--- src/rtl/dac_wave_pkg.sv ---
// Shared register map, bit positions and channel state type for the
// two-channel DAC waveform scheduler.
package dac_wave_pkg;

    localparam logic [2:0] ADDR_CTRL   = 3'd0;
    localparam logic [2:0] ADDR_PERIOD = 3'd1;
    localparam logic [2:0] ADDR_STEP0  = 3'd2;
    localparam logic [2:0] ADDR_STEP1  = 3'd3;
    localparam logic [2:0] ADDR_STATUS = 3'd4;

    localparam int CTRL_EN0    = 0;
    localparam int CTRL_EN1    = 1;
    localparam int CTRL_TRI0   = 2;
    localparam int CTRL_TRI1   = 3;

    localparam int STATUS_OVR0 = 0;
    localparam int STATUS_OVR1 = 1;

    typedef enum logic [1:0] {
        IDLE = 2'd0,
        WAIT = 2'd1,
        PEND = 2'd2
    } chanState_t;

endpackage

--- src/rtl/dac_wave_chan.sv ---
// One waveform channel: sample-handshake FSM, sawtooth/triangle accumulator
// and output coding for an Avalon-ST source.
module dac_wave_chan
    import dac_wave_pkg::*;
#(
    parameter int    DATA_WIDTH = 14,
    parameter string SIGN       = "UNSIGNED"
) (
    input  logic                  clk,
    input  logic                  reset,
    input  logic                  en,
    input  logic                  triMode,
    input  logic [15:0]           step,
    input  logic                  tick,
    input  logic                  rdy,
    output logic                  valid,
    output logic [DATA_WIDTH-1:0] data,
    output logic                  ovrSet
);

    localparam logic [DATA_WIDTH-1:0] MAX       = '1;
    localparam bit                    IS_SIGNED = (SIGN == "SIGNED");

    chanState_t            state;
    logic [DATA_WIDTH-1:0] acc;
    logic                  dirDown;

    logic [16:0]           stepMag;
    logic [DATA_WIDTH-1:0] magSat;
    logic [DATA_WIDTH:0]   upSum;
    logic [DATA_WIDTH-1:0] accNext;
    logic                  dirNext;
    logic [DATA_WIDTH-1:0] code;

    // Magnitude needs 17 bits so that -32768 does not overflow before saturation.
    always_comb begin
        stepMag = step[15] ? (17'd0 - {step[15], step}) : {1'b0, step};
        magSat  = (stepMag > 17'(MAX)) ? MAX : stepMag[DATA_WIDTH-1:0];
        upSum   = {1'b0, acc} + {1'b0, magSat};
        accNext = acc + step[DATA_WIDTH-1:0];
        dirNext = dirDown;
        if (triMode) begin
            if (!dirDown) begin
                if (upSum >= {1'b0, MAX}) begin
                    accNext = MAX;
                    dirNext = 1'b1;
                end else begin
                    accNext = upSum[DATA_WIDTH-1:0];
                end
            end else begin
                if (acc <= magSat) begin
                    accNext = '0;
                    dirNext = 1'b0;
                end else begin
                    accNext = acc - magSat;
                end
            end
        end
    end

    assign code   = IS_SIGNED ? {~acc[DATA_WIDTH-1], acc[DATA_WIDTH-2:0]} : acc;
    assign ovrSet = (state == PEND) && tick && !rdy;

    // NOTE: all state updates here are non-blocking so every branch sees the
    // pre-edge acc/dirDown, which is what the combinational next-value logic uses.
    always_ff @(posedge clk) begin
        if (!reset) begin
            state   <= IDLE;
            acc     <= '0;
            dirDown <= 1'b0;
            valid   <= 1'b0;
            data    <= '0;
        end else begin
            case (state)
                IDLE: begin
                    acc     <= '0;
                    dirDown <= 1'b0;
                    if (en) state <= WAIT;
                end
                WAIT: begin
                    if (!en) begin
                        state   <= IDLE;
                        acc     <= '0;
                        dirDown <= 1'b0;
                    end else if (tick) begin
                        data    <= code;
                        valid   <= 1'b1;
                        acc     <= accNext;
                        dirDown <= dirNext;
                        state   <= PEND;
                    end
                end
                PEND: begin
                    // A tick without rdy leaves the held sample and acc untouched.
                    if (rdy) begin
                        if (en && tick) begin
                            data    <= code;
                            acc     <= accNext;
                            dirDown <= dirNext;
                        end else begin
                            valid <= 1'b0;
                            if (en) begin
                                state <= WAIT;
                            end else begin
                                state   <= IDLE;
                                acc     <= '0;
                                dirDown <= 1'b0;
                            end
                        end
                    end
                end
                default: state <= IDLE;
            endcase
        end
    end

endmodule

--- src/rtl/dac_wave_sched.sv ---
// Two-channel waveform scheduler: register slave, sample-rate tick counter
// and sticky overrun status around two dac_wave_chan instances.
module dac_wave_sched
    import dac_wave_pkg::*;
#(
    parameter int    DATA_WIDTH = 14,
    parameter string SIGN_0     = "UNSIGNED",
    parameter string SIGN_1     = "UNSIGNED"
) (
    input  logic                  clk,
    input  logic                  reset,
    input  logic [2:0]            avsAdr,
    input  logic                  avsWr,
    input  logic [15:0]           avsWrData,
    input  logic                  avsRd,
    output logic [15:0]           avsRdData,
    output logic                  asoValid0,
    output logic [DATA_WIDTH-1:0] asoData0,
    input  logic                  asoRdy0,
    output logic                  asoValid1,
    output logic [DATA_WIDTH-1:0] asoData1,
    input  logic                  asoRdy1
);

    logic [3:0]  ctrl;
    logic [15:0] period;
    logic [15:0] step0;
    logic [15:0] step1;
    logic [1:0]  status;
    logic [15:0] tickCnt;
    logic        tick;
    logic [1:0]  ovrSet;
    logic [1:0]  clrMask;
    logic [15:0] rdMux;

    assign tick    = (tickCnt == period);
    assign clrMask = (avsWr && avsAdr == ADDR_STATUS) ? avsWrData[1:0] : 2'b00;

    always_comb begin
        rdMux = '0;
        case (avsAdr)
            ADDR_CTRL:   rdMux = {12'd0, ctrl};
            ADDR_PERIOD: rdMux = period;
            ADDR_STEP0:  rdMux = step0;
            ADDR_STEP1:  rdMux = step1;
            ADDR_STATUS: rdMux = {14'd0, status};
            default:     rdMux = '0;
        endcase
    end

    always_ff @(posedge clk) begin
        if (!reset) begin
            ctrl      <= '0;
            period    <= '0;
            step0     <= '0;
            step1     <= '0;
            status    <= '0;
            tickCnt   <= '0;
            avsRdData <= '0;
        end else begin
            if (avsRd) avsRdData <= rdMux;

            if (avsWr) begin
                case (avsAdr)
                    ADDR_CTRL:   ctrl   <= avsWrData[3:0];
                    ADDR_PERIOD: period <= avsWrData;
                    ADDR_STEP0:  step0  <= avsWrData;
                    ADDR_STEP1:  step1  <= avsWrData;
                    default:     ;
                endcase
            end

            if ((avsWr && avsAdr == ADDR_PERIOD) || tick) tickCnt <= '0;
            else                                          tickCnt <= tickCnt + 16'd1;

            // Hardware set is OR-ed in after the clear so a coincident overrun survives.
            status <= (status & ~clrMask) | ovrSet;
        end
    end

    dac_wave_chan #(.DATA_WIDTH(DATA_WIDTH), .SIGN(SIGN_0)) u_chan0 (
        .clk     (clk),
        .reset   (reset),
        .en      (ctrl[CTRL_EN0]),
        .triMode (ctrl[CTRL_TRI0]),
        .step    (step0),
        .tick    (tick),
        .rdy     (asoRdy0),
        .valid   (asoValid0),
        .data    (asoData0),
        .ovrSet  (ovrSet[STATUS_OVR0])
    );

    dac_wave_chan #(.DATA_WIDTH(DATA_WIDTH), .SIGN(SIGN_1)) u_chan1 (
        .clk     (clk),
        .reset   (reset),
        .en      (ctrl[CTRL_EN1]),
        .triMode (ctrl[CTRL_TRI1]),
        .step    (step1),
        .tick    (tick),
        .rdy     (asoRdy1),
        .valid   (asoValid1),
        .data    (asoData1),
        .ovrSet  (ovrSet[STATUS_OVR1])
    );

endmodule
--- config.mk ---
export PLATFORM = asap7
export DESIGN_NAME = dac_wave_sched
export DESIGN_NICKNAME = d
export VERILOG_FILES = /design/src/rtl/dac_wave_pkg.sv /design/src/rtl/dac_wave_chan.sv /design/src/rtl/dac_wave_sched.sv
export SDC_FILE = /design/constraint.sdc
export NUM_CORES = 1
export LEC_CHECK = 0
export ABC_CLOCK_PERIOD_IN_PS = 730
export BUFFER_PORTS_ARGS = -buffer_cell BUFx2_ASAP7_75t_R
export CAP_MARGIN = 15
export CORE_ASPECT_RATIO = 1.2
export CORE_MARGIN = 1.2
export CORE_UTILIZATION = 63
export CORNER = TC
export DETAILED_ROUTE_END_ITERATION = 6
export HOLD_SLACK_MARGIN = 10.0
export PLACE_DENSITY = 0.84
export SLEW_MARGIN = 5
export SYNTH_ARGS = -nofsm -noshare
export SYNTH_HDL_FRONTEND = slang
export SYNTH_SLANG_ARGS = --single-unit
--- constraint.sdc ---
# times in ps, capacitances in fF
create_clock -name clk -period 730 [get_ports clk]
set_clock_uncertainty 20 [all_clocks]
set_input_delay 73 -clock clk [delete_from_list [all_inputs] [get_ports clk]]
set_output_delay 73 -clock clk [all_outputs]
set_load 5 [all_outputs]
--- asap7_excerpts/config.mk ---
# From asap7/config.mk (excerpt)
# A value set with ?= is a default, which the design's own settings replace.
export DONT_USE_CELLS          = *x1p*_ASAP7* *xp*_ASAP7*
export DONT_USE_CELLS          += SDF* ICG*
export IO_PLACER_H             ?= M4
export IO_PLACER_V             ?= M5
export MIN_ROUTING_LAYER       ?= M2
export MIN_CLK_ROUTING_LAYER   ?= M4
export MAX_ROUTING_LAYER       ?= M7
--- asap7_excerpts/tech.lef ---
# From asap7/lef/asap7_tech_1x_201209.lef (excerpt)
LAYER M1
  TYPE ROUTING ;
  DIRECTION VERTICAL ;
  PITCH 0.036 ;
  WIDTH 0.018 ;
END M1
LAYER M2
  TYPE ROUTING ;
  DIRECTION HORIZONTAL ;
  WIDTH 0.018 ;
  PITCH 0.045 0.036 ;
END M2
LAYER M3
  TYPE ROUTING ;
  DIRECTION VERTICAL ;
  PITCH 0.036 ;
  WIDTH 0.018 ;
END M3
LAYER M4
  TYPE ROUTING ;
  DIRECTION HORIZONTAL ;
  PITCH 0.048 ;
  WIDTH 0.024 ;
END M4
LAYER M5
  TYPE ROUTING ;
  DIRECTION VERTICAL ;
  PITCH 0.048 ;
  WIDTH 0.024 ;
END M5
LAYER M6
  TYPE ROUTING ;
  DIRECTION HORIZONTAL ;
  PITCH 0.064 ;
  WIDTH 0.032 ;
END M6
LAYER M7
  TYPE ROUTING ;
  DIRECTION VERTICAL ;
  PITCH 0.064 ;
  WIDTH 0.032 ;
  TYPE ROUTING ;
  DIRECTION VERTICAL ;
END M7
# From asap7/lef/asap7sc7p5t_28_R_1x_220121a.lef (excerpt)
SITE asap7sc7p5t
  CLASS CORE ;
  SIZE 0.054 BY 0.270 ;
END asap7sc7p5t
--- asap7_excerpts/setRC.tcl ---
# From asap7/setRC.tcl (excerpt)
# kohm/um and fF/um, for estimates until the routed wires are extracted.
set_layer_rc -layer M2 -resistance 4.62311E-02 -capacitance 1.84542E-01
set_layer_rc -layer M3 -resistance 3.63251E-02 -capacitance 1.53955E-01
set_layer_rc -layer M4 -resistance 2.03083E-02 -capacitance 1.89434E-01
set_layer_rc -layer M5 -resistance 1.93005E-02 -capacitance 1.71593E-01
set_layer_rc -layer M6 -resistance 1.18619E-02 -capacitance 1.76146E-01
set_layer_rc -layer M7 -resistance 1.25311E-02 -capacitance 1.47030E-01
set_wire_rc -signal -resistance 3.23151E-02 -capacitance 1.73323E-01
set_wire_rc -clock -resistance 5.13971E-02 -capacitance 1.44549E-01
--- asap7_excerpts/cells.lib ---
/* Excerpt of the cell library that the flow read, with its values unchanged. Cells: for some kinds
   of gate, the type with the most total area after synthesis (run 1). Some cells of the worst setup
   path after synthesis (run 1) are included. Delay tables are given for some arcs of that path, cut
   to the rows and columns near its slews and loads. Of an arc's conditions, only those that set its
   delay on the path are kept. The other tables are samples, cut to their first index points. Units
   and nominal conditions, the same in each file, are given once. Other cells, attributes and tables
   are omitted. */
/* asap7/lib/NLDM/asap7sc7p5t_AO_RVT_TT_nldm_211120.lib.gz */
library (asap7sc7p5t_AO_RVT_TT_nldm_211120) {
  delay_model : table_lookup;
  capacitive_load_unit (1,ff);
  leakage_power_unit : "1pW";
  time_unit : "1ps";
  voltage_unit : "1V";
  nom_temperature : 25;
  nom_voltage : 0.7;
  operating_conditions (PVT_0P7V_25C) {
    process : 1;
    temperature : 25;
    voltage : 0.7;
  }
  lu_table_template (delay_template_7x7_x1) {
    variable_1 : input_net_transition;
    variable_2 : total_output_net_capacitance;
  }
  cell (AO31x2_ASAP7_75t_R) {
    area : 0.23328;
    pin (Y) {
      direction : output;
      function : "(A1 * A2 * A3) + (B)";
      max_capacitance : 92.16;
      timing () {
        related_pin : "A2";
        timing_sense : positive_unate;
        timing_type : combinational;
        cell_rise (delay_template_7x7_x1) {
          index_1 ("20, 40");
          index_2 ("2.88, 5.76, 11.52");
          values ( \
            "28.2019, 34.5711, 46.3603", \
            "32.259, 38.7088, 50.5556" \
          );
        }
      }
    }
    pin (A1) {
      direction : input;
      capacitance : 1.10756;
    }
    pin (A2) {
      direction : input;
      capacitance : 1.03094;
    }
    pin (A3) {
      direction : input;
      capacitance : 1.02065;
    }
    pin (B) {
      direction : input;
      capacitance : 0.911775;
    }
  }
}
/* asap7/lib/NLDM/asap7sc7p5t_OA_RVT_TT_nldm_211120.lib.gz */
library (asap7sc7p5t_OA_RVT_TT_nldm_211120) {
  cell (OA211x2_ASAP7_75t_R) {
    area : 0.11664;
    leakage_power () {
      value : 158.446;
    }
    pin (Y) {
      direction : output;
      function : "(A1 * B * C) + (A2 * B * C)";
      max_capacitance : 92.16;
    }
    pin (A1) {
      direction : input;
      capacitance : 0.488092;
    }
    pin (A2) {
      direction : input;
      capacitance : 0.516908;
    }
    pin (B) {
      direction : input;
      capacitance : 0.393812;
    }
    pin (C) {
      direction : input;
      capacitance : 0.404454;
    }
  }
}
/* asap7/lib/NLDM/asap7sc7p5t_SEQ_RVT_TT_nldm_220123.lib */
library (asap7sc7p5t_SEQ_RVT_TT_nldm_220123) {
  power_lut_template (passive_power_template_7x1) {
    variable_1 : input_transition_time;
  }
  cell (DFFHQNx1_ASAP7_75t_R) {
    area : 0.2916;
    leakage_power () {
      value : 229.737;
    }
    pin (QN) {
      direction : output;
      function : "IQN";
      max_capacitance : 46.08;
    }
    pin (CLK) {
      direction : input;
      capacitance : 0.474736;
      internal_power () {
        when : "(!D * !QN)";
        fall_power (passive_power_template_7x1) {
          index_1 ("5, 10");
          values ( \
            "0.573837, 0.570405" \
          );
        }
      }
    }
    pin (D) {
      direction : input;
      capacitance : 0.558822;
    }
    ff (IQN,IQNN) {
      clocked_on : "CLK";
      next_state : "!D";
    }
  }
}
/* asap7/lib/NLDM/asap7sc7p5t_SIMPLE_RVT_TT_nldm_211120.lib.gz */
library (asap7sc7p5t_SIMPLE_RVT_TT_nldm_211120) {
  lu_table_template (delay_template_7x7_x1) {
    variable_1 : input_net_transition;
    variable_2 : total_output_net_capacitance;
  }
  cell (AND2x2_ASAP7_75t_R) {
    area : 0.08748;
    pin (Y) {
      direction : output;
      function : "(A * B)";
      max_capacitance : 92.16;
      timing () {
        related_pin : "B";
        timing_sense : positive_unate;
        timing_type : combinational;
        cell_rise (delay_template_7x7_x1) {
          index_1 ("20, 40");
          index_2 ("1.44, 2.88");
          values ( \
            "24.0901, 27.6689", \
            "29.1856, 32.8519" \
          );
        }
      }
    }
    pin (A) {
      direction : input;
      capacitance : 0.483326;
    }
    pin (B) {
      direction : input;
      capacitance : 0.526322;
    }
  }
  cell (FAx1_ASAP7_75t_R) {
    area : 0.20412;
    pin (CON) {
      direction : output;
      function : "(!A * !B) + (!A * !CI) + (!B * !CI)";
      max_capacitance : 46.08;
      timing () {
        related_pin : "CI";
        timing_sense : negative_unate;
        timing_type : combinational;
        when : "(A * !B)";
        cell_fall (delay_template_7x7_x1) {
          index_1 ("10, 20");
          index_2 ("2.88, 5.76");
          values ( \
            "28.4641, 45.1133", \
            "31.6901, 48.2413" \
          );
        }
      }
    }
    pin (SN) {
      direction : output;
      function : "(A * B * !CI) + (A * !B * CI) + (!A * B * CI) + (!A * !B * !CI)";
      max_capacitance : 46.08;
    }
    pin (A) {
      direction : input;
      capacitance : 1.82696;
    }
    pin (B) {
      direction : input;
      capacitance : 1.99671;
    }
    pin (CI) {
      direction : input;
      capacitance : 1.49446;
    }
  }
  cell (OR4x1_ASAP7_75t_R) {
    area : 0.10206;
    pin (Y) {
      direction : output;
      function : "(A) + (B) + (C) + (D)";
      max_capacitance : 46.08;
      timing () {
        related_pin : "C";
        timing_sense : positive_unate;
        timing_type : combinational;
        cell_fall (delay_template_7x7_x1) {
          index_1 ("5, 10, 20");
          index_2 ("0.72, 1.44");
          values ( \
            "35.9731, 40.037", \
            "37.0221, 41.0928", \
            "39.0437, 43.1296" \
          );
        }
      }
    }
    pin (A) {
      direction : input;
      capacitance : 0.596175;
    }
    pin (B) {
      direction : input;
      capacitance : 0.551855;
    }
    pin (C) {
      direction : input;
      capacitance : 0.547777;
    }
    pin (D) {
      direction : input;
      capacitance : 0.567232;
    }
  }
  cell (XNOR2x2_ASAP7_75t_R) {
    area : 0.16038;
    leakage_power () {
      value : 236.537;
    }
    pin (Y) {
      direction : output;
      function : "(A * B) + (!A * !B)";
      max_capacitance : 92.16;
      timing () {
        related_pin : "B";
        timing_sense : negative_unate;
        timing_type : combinational;
        when : "!A";
        cell_rise (delay_template_7x7_x1) {
          index_1 ("10, 20");
          index_2 ("1.44, 2.88");
          values ( \
            "29.7374, 33.0178", \
            "32.7222, 36.0274" \
          );
        }
      }
    }
    pin (A) {
      direction : input;
      capacitance : 0.972655;
    }
    pin (B) {
      direction : input;
      capacitance : 0.940348;
    }
  }
}
# The excerpt's cells in the synthesized netlist (run 1)
synth_cell_usage:
  columns: ["lib_cell", "n", "area_um2"]
  rows:
  - ["DFFHQNx1", 150, 43.740]
  - ["OA211x2", 136, 15.863]
  - ["XNOR2x2", 89, 14.274]
  - ["AND2x2", 46, 4.024]
  - ["FAx1", 16, 3.266]
  - ["AO31x2", 11, 2.566]
  - ["OR4x1", 17, 1.735]
  - ["types not in the excerpt (38)", 1083, 106.828]
  - ["total", 1548, 192.296]

# Worst setup path after synthesis (run 1), arc by arc
# OpenSTA, ideal clock, no wires.
synth_launch:
  kind: "register to register"
  launch_clock_arrival_ps: 0.0
synth_arcs:
  columns: ["lib_cell", "arc", "edges", "input_slew_ps", "fanout", "load_cap_fF", "arc_delay_ps"]
  rows:
  - ["DFFHQNx1", "CLK -> QN", "rise -> rise", 0.0, 2, 2.36, 55.1]
  - ["BUFx2", "A -> Y", "rise -> rise", 32.7, 8, 5.42, 34.4]
  - ["AND5x2", "E -> Y", "rise -> rise", 27.8, 6, 4.65, 51.4]
  - ["AO31x2", "A2 -> Y", "rise -> rise", 30.7, 7, 5.72, 36.7]
  - ["NOR2x1", "B -> Y", "rise -> fall", 31.1, 9, 4.80, 29.9]
  - ["BUFx3", "A -> Y", "fall -> fall", 42.2, 10, 7.67, 37.1]
  - ["OAI21x1", "A1 -> Y", "fall -> rise", 22.4, 4, 2.86, 24.4]
  - ["AND2x2", "B -> Y", "rise -> rise", 33.8, 1, 1.49, 27.7]
  - ["FAx1", "CI -> CON", "rise -> fall", 13.2, 5, 3.13, 31.0]
  - ["AND3x1", "B -> Y", "fall -> fall", 56.0, 2, 1.48, 30.6]
  - ["OA22x2", "B1 -> Y", "fall -> fall", 14.2, 1, 0.55, 26.3]
  - ["OR4x1", "C -> Y", "fall -> fall", 9.0, 1, 1.06, 38.8]
  - ["OA31x2", "A3 -> Y", "fall -> fall", 16.5, 2, 1.42, 26.7]
  - ["XNOR2x2", "B -> Y", "fall -> rise", 13.5, 2, 0.92, 29.6]
  - ["AND5x1", "A -> Y", "rise -> rise", 10.4, 1, 0.51, 34.8]
  - ["AND5x1", "E -> Y", "rise -> rise", 14.9, 1, 0.51, 40.9]
  - ["AND5x1", "E -> Y", "rise -> rise", 14.9, 3, 1.65, 45.6]
  - ["OR3x2", "C -> Y", "rise -> rise", 24.5, 9, 4.41, 29.2]
  - ["OA211x2", "A1 -> Y", "rise -> rise", 23.0, 1, 0.56, 28.8]
synth_capture:
  arrival_time_ps: 659.0
  required_time_ps: 689.9
  slack_ps: 30.9

==> flow_summary.yaml, run 1 <==
timing:
  tightestPinTransition_ps: 180.4
  fin_ws_ps: 30.04
  finalHoldViolCount: 0
  maxSlewHeadroom: 0.4362
  period_needed_ps: 700.0
  max_freq_ghz: 1.429
  holdWs_ps: 16.55
  drv_slew: 0
  timing.final.setup_violations: 0
  rsz0062_at_grt: "no"
  fin_setup_tns_ps: 0
  fin_crit_sh: 0.9589
cts:
  clock_sinks: 150
  insertion_delay_ps: 88
  root_buffer: "BUFx4"
  cts_setup_buffers: 0
  cts-resized-gates: 0
  cts_buffer_depth: 2
  hold_buffers: 18
  cts_tree: "done"
  htree_levels: 4
  cts_buffers: 17
  clk_pin_slew_ps: 19
floorplanning:
  io-pin-count: 71
  num_rows: 70
  dieHeight_um: 21.54
  die_w_um: 18.35
  coreArea_um2: 300.1
  initial_core_util: 0.6409
  dieArea_um2: 395.2
grt:
  grt_pass1_wl_mm: 6.767
  grt_max_degree: 125
  track_usage: 0.1312
  globalRouteOverflowTotal: 0
  grt_pass1_vias: 13250
setup_path:
  critPathMaxFanout: 39
  max_stage_delay_ps: 85
  crit_required_ps: 782
  critical_path_class: "register to register"
  path_cells: "AND5x2, AO31x2, OA211x2, BUFx3, NOR2x1, OA221x2, OA211x2, OR3x1, XNOR2x2, AND5x1, AND5x1, OR3x2, OA211x2"
  r2r_setup_slack_ps: 30
  slowest_stage: "DFFHQNx1"
  end_kind: "register"
  cp.arrival_ps: 751
  cp-start-kind: "register"
  crit_top_cell: "OA211x2"
yosys:
  synth_top_cell_area_share: 0.2275
  ys.flop_type: "DFFHQNx1"
  yosys_warnings: 1
  async_flop_share: 0
  seq_area_frac_synth: 0.2275
  yosys.area.top_type: "DFFHQNx1"
  syn_area_um2: 192.3
  synth.net_count: 1589
  syn_avg_cell_area_um2: 0.1242
  yosysUniqueCellTypes: 45
  synth-seq-cells: 150
  synthCells: 1548
  yosys-top-cells-area: "DFFHQNx1 23%, OA211x2 8.2%, XNOR2x2 7.4%"
  ys_top_cells_by_count: "158 x NAND2x1, 150 x DFFHQNx1, 136 x OA211x2"
  synth_most_common_cell: "NAND2x1"
routing:
  routed-via-count: 15100
  drtPass1Iterations: 4
  vias_per_cell: 8.764
  wirelength_mm: 4.431
  routedWlPerCell_um: 2.572
  drtIter0Drc: 347
  drc_errors: 0
  ant_nets: 0
layout:
  fin_nets: 1611
  synthToLayoutAreaGrowth_pct: 5.323
  antenna_cells: 0
  final_layout_size_suffix_gt1_frac: 0.4315
  fillers: 1509
placed_design:
  dp.final_hpwl_mm: 3.411
  place_ws_ps: 44.85
  io_buffers: 70
  place.gp.congestion: 0.6152
min_path:
  hp-class: "input port to register"
power:
  leakage_nw: 202.3
  power.density_nw_per_um2: 3445
  ir_drop_mv: 1.984
run:
  max-cap-violations: 0
status:
  status: "complete, no violations"
[stage by stage]
step                utilization  cell area [um2]  std cells  total power [mW]
floorplan                     -            192.3       1548            0.4519
global placement         0.6513            195.4       1673            0.4715
detailed placement       0.6513            195.4       1673            0.4735
CTS                      0.6750            202.5       1723            0.6946
global route             0.6750            202.5       1723            0.7114
finish                   0.6750            202.5       1723            0.6977
[cells by family (layout without fill, tap and decap cells)]
group                      after synthesis  in the layout  share of synthesized area
AOI/OAI and AO/OA                      503            503                     0.3184
adders and majority gates               63             63                    0.04906
DFF                                    150            150                     0.2275
buffers and inverters                  249            284                    0.07847
and+or+nand+nor                        458            458                     0.2223
xor gates and xnor gates               125            125                     0.1043
[cell usage in the layout, fill, tap and decap left out, types with 44 or more instances in the layout]
master    synthesis  layout
BUFx2           110      89
AND2x2           46      46
AND3x1           55      55
DFFHQNx1        150     150
AO21x1           93      93
NAND2x1         158     158
OA21x2           66      66
INVx1           123     123
OA211x2         136     136
OAI21x1          51      51
XNOR2x2          89      89
OR3x1            51      51
MAJx2            47      47
OR2x2            44      44
[worst paths after layout]
kind	start	end	cells after the start
max reg2reg	step0[1]$_SDFFE_PN0P_	u_chan0.acc[2]$_SDFFE_PN0P_	13
min	avsWrData[15]	step1[15]$_SDFFE_PN0P_	3
min reg2reg	tickCnt[2]$_SDFF_PP0_	tickCnt[2]$_SDFF_PP0_	2
max	step0[1]$_SDFFE_PN0P_	u_chan0.acc[2]$_SDFFE_PN0P_	13
[where the power goes]
group / total, mW / internal, mW / switching [mW]
Clock: 0.228 / 0.113 / 0.115
Combinational: 0.213 / 0.103 / 0.109
Sequential: 0.257 / 0.250 / 0.00651
Total: 0.698 / 0.467 / 0.231
[critical path: cells and delay by family, from the launching register on]
kind	cells	cell delay, ps
buf+inv	1	61
flops	1	85
xor+xnor	1	34
simple gates	6	270
compound gates	5	194
[registers in the layout (all words and copies together), names as in the netlist]
signal,flops
avsRdData,16
u_chan0.data,14
u_chan1.acc,14
u_chan1.dirDown,1
period,16
u_chan1.state,2
u_chan1.data,14
step1,16
u_chan1.valid,1
tickCnt,16
ctrl,4
step0,16
u_chan0.acc,14
u_chan0.state,2
status,2
u_chan0.dirDown,1
u_chan0.valid,1
[routing by layer]
metal | track usage | wire (um) | vias to the layer above
M1 | - | - | 5591
M4 | 0.01471 | 400 | 143
M7 | 0 | 0 | -
M5 | 0.03444 | 162 | 2
M2 | 0.2705 | 1412 | 8313
M6 | 0 | 0 | 0
M3 | 0.3079 | 2455 | 1052
[layout make-up]
type / count / area (um2) / area share
Timing Repair Buffer: 129 / 10.06 / 0.04967
Multi-Input combinational cell: 1149 / 133.5 / 0.6590
Clock buffer: 20 / 3.674 / 0.01814
Sequential cell: 150 / 43.74 / 0.2160
Inverter: 123 / 5.380 / 0.02656
Clock inverter: 12 / 2.129 / 0.01051
Tap cell: 140 / 4.082 / 0.02016
Power figures use the tool's default switching activity.
==> inputs of run 2 (changes only) <==
--- a/config.mk
+++ b/config.mk
@@ -13,6 +13,7 @@
 export CORE_UTILIZATION = 63
 export CORNER = TC
 export DETAILED_ROUTE_END_ITERATION = 6
+export GPL_TIMING_DRIVEN = 0
 export HOLD_SLACK_MARGIN = 10.0
 export PLACE_DENSITY = 0.84
 export SLEW_MARGIN = 5
==> run 2 against run 1 <==
  * Final cell count rose by 5.6%
  * Global-route usage rose by 1.7 points
  * Register-to-register slack got worse by 21 ps
  * First-iteration DRC count rose by 43%
  * Sequential power barely moved
  * Final area rose by 4.3%
  * Total power rose by 8.7%
  * Worst setup slack got worse by 21 ps
  * Die area did not move
  * Core utilization rose by 2.9 points
  * Worst hold slack improved by 4.3 ps
  * Critical path type unchanged
==> flow_summary.yaml, run 2 (same netlist as run 1, synthesis figures left out) <==
grt:
  grt_max_degree: 17
  track_usage: 0.1479
  globalRouteOverflowTotal: 0
  grt_pass1_wl_mm: 7.485
  grt_pass1_vias: 14070
routing:
  wirelength_mm: 4.960
  drtPass1Iterations: 4
  ant_nets: 0
  routed-via-count: 15880
  vias_per_cell: 8.723
  drc_errors: 0
  routedWlPerCell_um: 2.725
  drtIter0Drc: 496
cts:
  clk_pin_slew_ps: 18
  clock_sinks: 150
  root_buffer: "BUFx4"
  insertion_delay_ps: 88
  htree_levels: 4
  cts_buffers: 17
  cts_buffer_depth: 2
  cts_tree: "done"
floorplanning:
  initial_core_util: 0.6409
  dieArea_um2: 395.2
  dieHeight_um: 21.54
  num_rows: 70
  die_w_um: 18.35
  coreArea_um2: 300.1
  io-pin-count: 71
layout:
  final_common_cell: "BUFx2"
  layout_common_cells: "192 x BUFx2, 158 x NAND2x1, 150 x DFFHQNx1, 136 x OA211x2, 123 x INVx1"
  fillers: 1555
  antenna_cells: 0
  synthToLayoutAreaGrowth_pct: 9.872
  fin_nets: 1708
  final_cell_area_um2: 211.3
  final_layout_size_suffix_gt1_frac: 0.4643
setup_path:
  crit_required_ps: 784
  critPathMaxFanout: 10
  end_kind: "register"
  cp.arrival_ps: 774
  critical_path_class: "register to register"
  r2r_cells: 18
  cp-start-kind: "register"
power:
  intPower_uw: 524.9
  clockPowerShare: 0.368
  power_frac_seq: 0.337
  ir_drop_mv: 1.776
  switching_share: 0.3077
  combPwrFrac: 0.296
  leakage_nw: 217.0
  power.density_nw_per_um2: 3590
  switchingPower_uw: 233.4
placed_design:
  postPlaceCellArea_um2: 201.3
  place.gp.congestion: 0.6413
  io_buffers: 68
  dp.final_hpwl_mm: 3.897
timing:
  max_freq_ghz: 1.388
  timing.final.setup_violations: 0
  period_needed_ps: 720.6
  holdWs_ps: 20.83
  tightestPinTransition_ps: 89.10
  finalHoldViolCount: 0
  drv_slew: 0
  maxSlewHeadroom: 0.7216
  fin_crit_sh: 0.9871
status:
  status: "complete, no violations"
run:
  max-cap-violations: 0
min_path:
  hp-class: "input port to register"
  hold_depth: 3
## run 2: repair_timing
action	CTS	global route
gates cloned	0	1
endpoints found under the hold margin	54	0
hold buffers	18	0
resized for setup	7	4
pin swaps	4	8
endpoints found under the setup margin	11	11
setup buffers	9	4
## run 2: path summary, 6_finish.rpt
kind	from	endpoint	slack [ps]
setup / recovery	step0[2]$_SDFFE_PN0P_	u_chan0.acc[5]$_SDFFE_PN0P_	9
hold / removal	avsWrData[14]	period[14]$_SDFFE_PN0P_	21
hold reg to reg	tickCnt[9]$_SDFF_PP0_	tickCnt[9]$_SDFF_PP0_	51
setup reg to reg	step0[2]$_SDFFE_PN0P_	u_chan0.acc[5]$_SDFFE_PN0P_	9
## run 2: worst max-delay path, cell delays in order, from the launching register on
cell	delay [ps]
DFFHQNx1	58
BUFx4f	31
AND5x2	38
AO31x2	32
OA211x2	47
BUFx3	31
OAI21x1	23
AND2x2	27
FAx1	35
AND3x1	32
OA22x2	26
OR4x1	42
OA31x2	29
XNOR2x2	32
AND5x1	38
AND5x1	45
AND5x1	52
OR3x1	32
OA211x2	33
## run 2: routing by layer
layer	part of all wire	routed length, um	track usage
M7	0	0	0
M6	0.00020	1	0
M5	0.054	267	0.05121
M4	0.11	523	0.01939
M3	0.54	2671	0.3412
M2	0.30	1496	0.2985
## run 2: power groups by stage
| stage | logic [mW] | registers, mW | clock network, mW |
|---|---|---|---|
| 3_3_place_gp | 0.215 | 0.264 | 0 |
| 5_1_grt | 0.230 | 0.255 | 0.287 |
| 2_1_floorplan | 0.189 | 0.263 | 0 |
| 3_5_place_dp | 0.217 | 0.264 | 0 |
| 4_1_cts | 0.220 | 0.256 | 0.279 |
| 6_report | 0.224 | 0.256 | 0.279 |
## run 2: area by class of cell
type	instances	area [um2]	share of cell area
inverters	123	5.380	0.02546
well taps	140	4.082	0.01932
multi-input cells	1150	133.6	0.6324
plain buffers	126	10.02	0.04741
repair buffers	99	7.407	0.03506
clock inverters	9	1.648	0.007798
flip-flops and latches	150	43.74	0.2070
clock buffers	23	5.395	0.02553
## run 2: metrics by stage
stage	power [mW]	std cells	util	setup TNS [ps]	setup WS [ps]
after global routing	0.7726	1820	0.7041	-7.401	-2.244
after detailed placement	0.4807	1756	0.6710	-456.6	-45.87
after floorplan	0.4519	1548	-	0	30.88
after global placement	0.4787	1756	0.6710	-395.2	-40.95
final	0.7585	1820	0.7041	0	9.409
after CTS	0.7548	1815	0.7021	0	0.1896
==> inputs of run 3 (changes only) <==
--- a/config.mk
+++ b/config.mk
@@ -8,14 +8,16 @@
 export ABC_CLOCK_PERIOD_IN_PS = 730
 export BUFFER_PORTS_ARGS = -buffer_cell BUFx2_ASAP7_75t_R
 export CAP_MARGIN = 15
+export CELL_PAD_IN_SITES_DETAIL_PLACEMENT = 0
+export CELL_PAD_IN_SITES_GLOBAL_PLACEMENT = 2
 export CORE_ASPECT_RATIO = 1.2
 export CORE_MARGIN = 1.2
-export CORE_UTILIZATION = 63
+export CORE_UTILIZATION = 42
 export CORNER = TC
 export DETAILED_ROUTE_END_ITERATION = 6
 export GPL_TIMING_DRIVEN = 0
 export HOLD_SLACK_MARGIN = 10.0
-export PLACE_DENSITY = 0.84
+export PLACE_DENSITY_LB_ADDON = 0.1
 export SLEW_MARGIN = 5
 export SYNTH_ARGS = -nofsm -noshare
 export SYNTH_HDL_FRONTEND = slang
==> run 3 against run 2 <==
  * Worst setup slack gained 2.2 ps
  * Non-clock buffer count shrank 9
  * Worst hold slack lost 6.8 ps
  * Critical path depth shrank 1
  * Flip-flop and latch count is the same
  * Die area grew 43%
  * Register-to-register slack gained 2 ps
  * Total power grew 4.0%
  * Combinational power is essentially flat
  * Clock power grew 11%
  * Final area grew 0.68%
  * Critical path type unchanged
  * Critical endpoint is now u_chan0.acc[10]$_SDFFE_PN0P_
  * Largest power group unchanged
==> flow_summary.yaml, run 3 (same netlist as run 1, synthesis figures left out) <==
status:
  status: "complete, no violations"
placed_design:
  place.gp.congestion: 0.6034
  io_buffers: 68
  dp.final_hpwl_mm: 4.619
  postPlaceCellArea_um2: 202.3
layout:
  final_common_cell: "BUFx2"
  fillers: 2496
  final_layout_size_suffix_gt1_frac: 0.4614
  multi_input_area_um2: 133.6
  antenna_cells: 0
  final_cell_area_um2: 212.7
  seqCellArea_um2: 43.74
  layout_common_cells: "184 x BUFx2, 158 x NAND2x1, 150 x DFFHQNx1, 136 x OA211x2, 123 x INVx1"
  fin_nets: 1699
  synthToLayoutAreaGrowth_pct: 10.61
setup_path:
  crit_required_ps: 775
  r2r_cells: 17
  cp-start-kind: "register"
  end_kind: "register"
  cp.arrival_ps: 764
  critPathMaxFanout: 18
  critical_path_class: "register to register"
routing:
  route.m4.wl_um: 276
  wl_m2_mm: 2.069
  routedWlPerCell_um: 3.063
  wirelength_mm: 5.646
  drtPass1Iterations: 5
  routed-via-count: 15340
  drc_errors: 0
  ant_nets: 0
  drtIter0Drc: 390
  dr_wl_m3_mm: 3.163
  vias_per_cell: 8.321
  top_layer: "M5"
cts:
  cts_buffers: 17
  htree_levels: 4
  clock_sinks: 150
  clk_pin_slew_ps: 14
  root_buffer: "BUFx8"
  insertion_delay_ps: 82
  cts_tree: "done"
  cts_buffer_depth: 2
grt:
  grt_pass1_vias: 13670
  grt_max_degree: 19
  grt_pass1_wl_mm: 8.205
  track_usage: 0.1180
  globalRouteOverflowTotal: 0
timing:
  fin_crit_sh: 0.9841
  rsz0062_at_grt: "yes"
  fin_setup_tns_ps: 0
  max_freq_ghz: 1.392
  timing.final.setup_violations: 0
  period_needed_ps: 718.4
  finalHoldViolCount: 0
  tightestPinTransition_ps: 98.25
  maxSlewHeadroom: 0.6930
  drv_slew: 0
power:
  ir_drop_mv: 1.918
  leakage_nw: 216.7
  power.density_nw_per_um2: 3708
floorplanning:
  die_w_um: 21.93
  coreArea_um2: 451.4
  initial_core_util: 0.4260
  dieHeight_um: 25.84
  io-pin-count: 71
  num_rows: 86
  dieArea_um2: 566.7
min_path:
  hp-class: "input port to register"
  hold_depth: 3
run:
  max-cap-violations: 0
run 3: worst max-delay path, cell delays in order (launching register included):
cell and delay [ps]:
DFFHQNx1 49, BUFx2 38, AND5x2 51, AO31x2 35
NOR2x2 38, OAI21x1 31, AND2x2 28, FAx1 38
AND3x1 34, OA22x2 27, OR4x1 42, OA31x2 30
XNOR2x2 31, AND5x1 37, AND5x1 42, AND5x1 51
OR3x1 35, OA211x2 33
run 3: cell type report:
type | instances | share of cell area
clock buffer | 19 | 0.02646
multi-input combinational | 1150 | 0.6281
tap | 172 | 0.02358
buffer | 124 | 0.04565
clock inverter | 13 | 0.01302
timing repair buffer | 92 | 0.03222
sequential | 150 | 0.2056
inverter | 123 | 0.02529
run 3: path summary, 6_finish.rpt:
check	from	endpoint	slack [ps]
min reg2reg	tickCnt[9]$_SDFF_PP0_	tickCnt[9]$_SDFF_PP0_	52
max reg2reg	step0[11]$_SDFFE_PN0P_	u_chan0.acc[10]$_SDFFE_PN0P_	12
max	step0[11]$_SDFFE_PN0P_	u_chan0.acc[10]$_SDFFE_PN0P_	12
min	asoRdy0	u_chan0.state[1]$_SDFFE_PN0P_	14
run 3: power by group:
group	switching (mW)	internal, mW
clock network	0.132	0.176
registers	0.00493	0.252
logic	0.115	0.108
run 3: metal layers:
layer  GRT usage  up-vias
M5       0.02687        0
M2        0.2449     8834
M3        0.2777      640
M6             0        0
M1             -     5768
M7             0        -
M4       0.01363       94
run 3: timing repair:
item | 4_1_cts | 5_1_grt
setup endpoints to repair | 11 | 10
hold buffers | 14 | 0
cloned | 1 | 0
pin swaps | 7 | 6
setup buffers | 9 | 1
hold endpoints to repair | 38 | 0
gates resized for setup | 9 | 2
run 3: through the flow:
step	power [mW]	utilization	setup slack [ps]	cells	hold WS (ps)
floorplan	0.4519	-	30.88	1548	48.55
global placement	0.4834	0.4481	-62.94	1788	50.56
detailed placement	0.4841	0.4481	-59.24	1788	52.07
CTS	0.7907	0.4711	2.498	1843	12.67
global route	0.8081	0.4712	-5.019	1843	11.88
finish	0.7887	0.4712	11.61	1843	14.04
